===== config.mk =====
export PLATFORM = asap7
export DESIGN_NAME = mac_lane_engine
export DESIGN_NICKNAME = d
export VERILOG_FILES = /design/src/rtl/mac_lane_engine.sv
export SDC_FILE = /design/constraint.sdc
export NUM_CORES = 2
export LEC_CHECK = 0
export BUFFER_PORTS_ARGS = -buffer_cell BUFx2_ASAP7_75t_R
export CAP_MARGIN = 10
export CORE_MARGIN = 1
export CORE_UTILIZATION = 40
export CORNER = TC
export DETAILED_ROUTE_END_ITERATION = 7
export GPL_ROUTABILITY_DRIVEN = 0
export PLACE_DENSITY = 0.61
export SYNTH_ARGS = -nofsm -noshare
export SYNTH_HDL_FRONTEND = slang
export SYNTH_SLANG_ARGS = --single-unit

===== constraint.sdc =====
# times in ps, capacitances in fF
create_clock -name clk -period 1050 [get_ports clk]
set_input_delay 0 -clock clk [delete_from_list [all_inputs] [get_ports clk]]
set_output_delay 0 -clock clk [all_outputs]
set_load 1 [all_outputs]

===== src/rtl/mac_lane_engine.sv =====
// Multi-lane multiply/accumulate engine: broadcast neuron x per-lane weight,
// then bias, rescale, optional ReLU and saturation, returned under valid/ready.
module mac_lane_engine #(
  parameter int unsigned LANES     = 4,
  parameter int unsigned NEURON_W  = 16,
  parameter int unsigned WEIGHT_W  = 8,
  parameter int unsigned BIAS_W    = 8,
  parameter int unsigned ACC_W     = 32,
  parameter int unsigned OUT_W     = 16,
  parameter int unsigned FRAC_BITS = 0,
  parameter int unsigned LEN_W     = 12
) (
  input  logic                      clk,
  input  logic                      reset,
  input  logic                      start,
  input  logic [LEN_W-1:0]          in_len,
  input  logic                      relu_en,
  input  logic                      in_valid,
  output logic                      in_ready,
  input  logic [NEURON_W-1:0]       neuron_val,
  input  logic [LANES*WEIGHT_W-1:0] weight_vals,
  input  logic [LANES*BIAS_W-1:0]   bias_vals,
  output logic                      out_valid,
  input  logic                      out_ready,
  output logic [LANES*OUT_W-1:0]    out_vals,
  output logic                      busy,
  output logic                      done
);

  localparam int unsigned PROD_W = NEURON_W + WEIGHT_W;
  localparam int unsigned SUM_W  = ACC_W + 1;
  localparam logic signed [SUM_W-1:0] SAT_MAX = {{(SUM_W-OUT_W+1){1'b0}}, {(OUT_W-1){1'b1}}};
  localparam logic signed [SUM_W-1:0] SAT_MIN = {{(SUM_W-OUT_W+1){1'b1}}, {(OUT_W-1){1'b0}}};

  typedef enum logic [1:0] {S_IDLE, S_ACCUM, S_FINAL, S_OUTPUT} state_e;

  state_e                   state_q, state_d;
  logic [LEN_W-1:0]         len_q;
  logic [LEN_W-1:0]         cnt_q;
  logic                     relu_q;
  logic [LANES*ACC_W-1:0]   acc_q;
  logic [LANES*ACC_W-1:0]   acc_sum;
  logic [LANES*OUT_W-1:0]   out_q;
  logic [LANES*OUT_W-1:0]   fin_vals;
  logic                     done_q;
  logic                     beat;
  logic                     last_beat;

  assign in_ready  = (state_q == S_ACCUM);
  assign out_valid = (state_q == S_OUTPUT);
  assign busy      = (state_q != S_IDLE);
  assign done      = done_q;
  assign out_vals  = out_q;
  assign beat      = in_valid && in_ready;
  // Compare one bit wider so in_len = 2^LEN_W-1 never sees the count wrap.
  assign last_beat = (({1'b0, cnt_q} + 1'b1) == {1'b0, len_q});

  for (genvar l = 0; l < LANES; l++) begin : g_lane
    logic signed [PROD_W-1:0] prod;
    logic signed [ACC_W-1:0]  acc_cur;
    logic signed [SUM_W-1:0]  bias_al;
    logic signed [SUM_W-1:0]  sum;
    logic signed [SUM_W-1:0]  shr;
    logic signed [OUT_W-1:0]  res;

    assign acc_cur = acc_q[l*ACC_W +: ACC_W];
    assign prod    = PROD_W'($signed(neuron_val)) *
                     PROD_W'($signed(weight_vals[l*WEIGHT_W +: WEIGHT_W]));
    assign acc_sum[l*ACC_W +: ACC_W] = acc_cur + ACC_W'(prod);
    assign bias_al = SUM_W'($signed(bias_vals[l*BIAS_W +: BIAS_W])) <<< FRAC_BITS;
    assign sum     = SUM_W'(acc_cur) + bias_al;
    assign shr     = sum >>> FRAC_BITS;

    always_comb begin
      res = shr[OUT_W-1:0];
      if (relu_q && shr[SUM_W-1]) begin
        res = '0;
      end else if (shr > SAT_MAX) begin
        res = {1'b0, {(OUT_W-1){1'b1}}};
      end else if (shr < SAT_MIN) begin
        res = {1'b1, {(OUT_W-1){1'b0}}};
      end
    end

    assign fin_vals[l*OUT_W +: OUT_W] = res;
  end

  always_comb begin
    state_d = state_q;
    case (state_q)
      S_IDLE:   if (start) state_d = (in_len == '0) ? S_FINAL : S_ACCUM;
      S_ACCUM:  if (beat && last_beat) state_d = S_FINAL;
      S_FINAL:  state_d = S_OUTPUT;
      S_OUTPUT: if (out_ready) state_d = S_IDLE;
      default:  state_d = S_IDLE;
    endcase
  end

  always_ff @(posedge clk) begin
    if (reset) begin
      state_q <= S_IDLE;
      len_q   <= '0;
      cnt_q   <= '0;
      relu_q  <= 1'b0;
      acc_q   <= '0;
      out_q   <= '0;
      done_q  <= 1'b0;
    end else begin
      state_q <= state_d;
      done_q  <= (state_q == S_OUTPUT) && out_ready;
      case (state_q)
        S_IDLE: if (start) begin
          len_q  <= in_len;
          relu_q <= relu_en;
          acc_q  <= '0;
          cnt_q  <= '0;
        end
        S_ACCUM: if (beat) begin
          acc_q <= acc_sum;
          cnt_q <= cnt_q + 1'b1;
        end
        S_FINAL: out_q <= fin_vals;
        default: ;
      endcase
    end
  end

endmodule


==> results.cfg <==
[synthesis]
synth_fp_nets = 6219
ys.flop_type = DFFHQNx1
yosysWarnings = 1
synth-seq-cells = 220
synthArstFlopShare_pct = 0
syn-cell-area_um2 = 647.2
syn_area_per_cell_um2 = 0.1153
synth_cells = 5613
yosys.area.top_type = FAx1
ys_types = 53
synth_top_area_share_pct = 16.02
yosys-top-cells-area = FAx1 16%, XNOR2x2 12%, DFFHQNx1 9.9%, AND2x2 6.5%, NAND2x1 6.5%
synth_seq_area_share_pct = 9.913

[cells_and_area]
design_area_um2 = 663.3
postLayoutCoreUtil_pct = 41.32
n_antenna_cell = 0
final-seq-area_um2 = 64.15
multi_input_area_um2 = 518.1
fill_cells = 8051
layout.cells.most_common_list = 859 x INVx1, 508 x FAx1, 489 x XNOR2x2
syn_to_final_growth_pct = 2.492
drive_above_1_share_pct = 37.17
layout_commonest_cell = INVx1
fin_nets = 6214

[die]
pin_count = 166
start_util_pct = 40.31
die_h_um = 42.22
fp.dieArea_um2 = 1783
rows = 148
die_w_um = 42.22
core_um2 = 1605

[clock_tree]
cts_resized = 0
clock_latency_ps = 94
cts_made_buffers = 18
clk_pin_slew_ps = 16
cts_sinks = 220
cts.path.max_buffers = 3
cts_tree = built
cts_root_buf = BUFx8
cts_max_level = 1

[drt]
drc = 0
ant_nets = 0
m3_length_um = 8033
wl_per_cell_um = 2.605
wl_m4_um = 1497
drt_wl_total_um = 15600
vias_per_cell = 7.863
vias = 47090
drt_iter0_drc = 1087
drt_pre_antenna_iters = 5
wl_m2_um = 5698

[pwr]
pwr-share-clk_pct = 3.7
switching_share_pct = 46.76
p_seq_share_pct = 7.9
power_switching_mw = 3.027
p_leak_nw = 515.5
power.density_nw_per_um2 = 9760
power_frac_comb_pct = 88.4
finalPower_mw = 6.474
worst_ir_drop_vdd_mv = 4.656
p_int_mw = 3.446

[critical_path]
r2r_cells = 18
worst_setup_path_end_kind = flop
r2r_start = acc_q[101]$_SDFFE_PP0P_
criticalPathCategory = reg2reg
cp_data_required_time_ps = 1122
critPathLaunchType = flop
arrival_ps = 931
r2r_slack_ps = 191
r2r_end = acc_q[126]$_SDFFE_PP0P_
cp-startpoint = acc_q[101]$_SDFFE_PP0P_
critPathMaxFanout = 5
endpoint = acc_q[126]$_SDFFE_PP0P_

[timing]
fin_worst_skew_ps = 8.495
fmax_mhz = 1164
rsz0062_at_grt = no
tightest_slew_ps = 245.3
post-route-min-period_ps = 859.2
relSlewSlack_pct = 23.34
hold_viol_final = 0
fin_setup_tns_ps = 0
setup_violations = 0
fin_crit_sh_pct = 81.83
finalMaxSlewViolations = 0

[min_path]
hp-class = in2reg

[global_route]
grt_start_max_net_pins = 79
grt_usage_pct = 10.30
grt_pass1_vias = 43520
gr-total-overflow = 0
grt_pass1_wl_um = 23880

[job]
cap_violations = 0

[status]
status = finished, final reports clean

[placement]
dpl-instance-area_um2 = 647.5
hpwl_um = 12410
port_buffers = 165
area by class of cell:
type,count,share of cell area [%]
multi-input combinational,4168,78.11
sequential,220,9.672
inverter,866,5.728
timing repair buffer,334,3.833
tap,371,1.631
clock buffer,23,0.9232
clock inverter,7,0.1055
power by group through the flow:
stage          clock network (mW)  logic, mW  registers (mW)
5_1_grt                     0.247       5.97           0.519
3_5_place_dp                    0       5.71           0.520
2_1_floorplan                   0       5.41           0.390
4_1_cts                     0.240       5.73           0.512
3_3_place_gp                    0       5.68           0.520
6_report                    0.237       5.73           0.511
synth_stat cells, drive strengths merged (131+ instances only):
cell,n
FA,508
OR3,131
AO21,246
XOR2,201
NAND2,484
AND3,132
XNOR2,493
NOR2,194
INV,866
OA21,190
AND2,485
DFFHQN,220
BUF,359
cells by family (layout without fill, tap and decap cells):
kind of cell	Yosys count	count (layout)	share of synthesized area, %
XOR/XNOR	694	694	17.21
buffers and inverters	1225	1230	10.04
AND/OR/NAND/NOR	1816	1816	25.74
adder cells (fa/ha/maj)	569	569	17.26
flip-flops	220	220	9.913
AO/OA/AOI/OAI	1089	1089	19.84
sequential cells by signal, indices dropped and copies added (netlist names):
register	cells
cnt_q	12
out_vals	64
state_q	2
acc_q	128
len_q	12
done	1
relu_q	1
per-layer routing:
layer | vias up | track usage [%] | part of all wire (%)
M2 | 27320 | 23.87 | 37
M3 | 2444 | 22.09 | 51
M5 | 0 | 1.658 | 2.4
M4 | 161 | 2.168 | 9.6
M6 | 0 | 0 | 0
M7 | - | 0 | 0
M1 | 17170 | - | -
worst min path at each step:
stage	endpoint	start	slack, ps	depth (start not counted)
final	out_vals[22]$_SDFFE_PP0P_	bias_vals[14]	7	5
after floorplan	done$_SDFF_PP0_	out_ready	2	1
after CTS	out_vals[19]$_SDFFE_PP0P_	bias_vals[11]	0.03	5
after global placement	done$_SDFF_PP0_	out_ready	23	2
after global routing	out_vals[19]$_SDFFE_PP0P_	bias_vals[11]	2	5
after detailed placement	done$_SDFF_PP0_	out_ready	23	2
worst max-delay path, stage by stage (launching register included):
cell,delay [ps]
DFFHQNx1,82
FAx1,80
FAx1,78
XOR2x2,49
FAx1,114
NOR3x1,37
OR2x2,33
FAx1,27
OA211x2,48
AO21x1,29
OA21x2,29
AO21x1,27
AO22x1,38
AO21x1,33
AO21x1,31
AO21x1,29
AO32x1,31
XNOR2x2,29
OAI22x1,12
through the flow:
stage | hold slack, ps | std cells | setup slack, ps
after floorplan | 1.852 | 5613 | 208.2
after global placement | 22.65 | 5836 | 119.8
after detailed placement | 22.85 | 5836 | 119.0
after CTS | 0.03110 | 5989 | 181.2
after global routing | 1.961 | 5989 | 147.9
final | 6.820 | 5989 | 190.8
what timing repair did:
item                       CTS  global route
hold buffers               123             0
hold endpoints to repair    98             0
setup buffers                0             0
setup endpoints to repair    0             0
(Power assumes the default switching activity.)
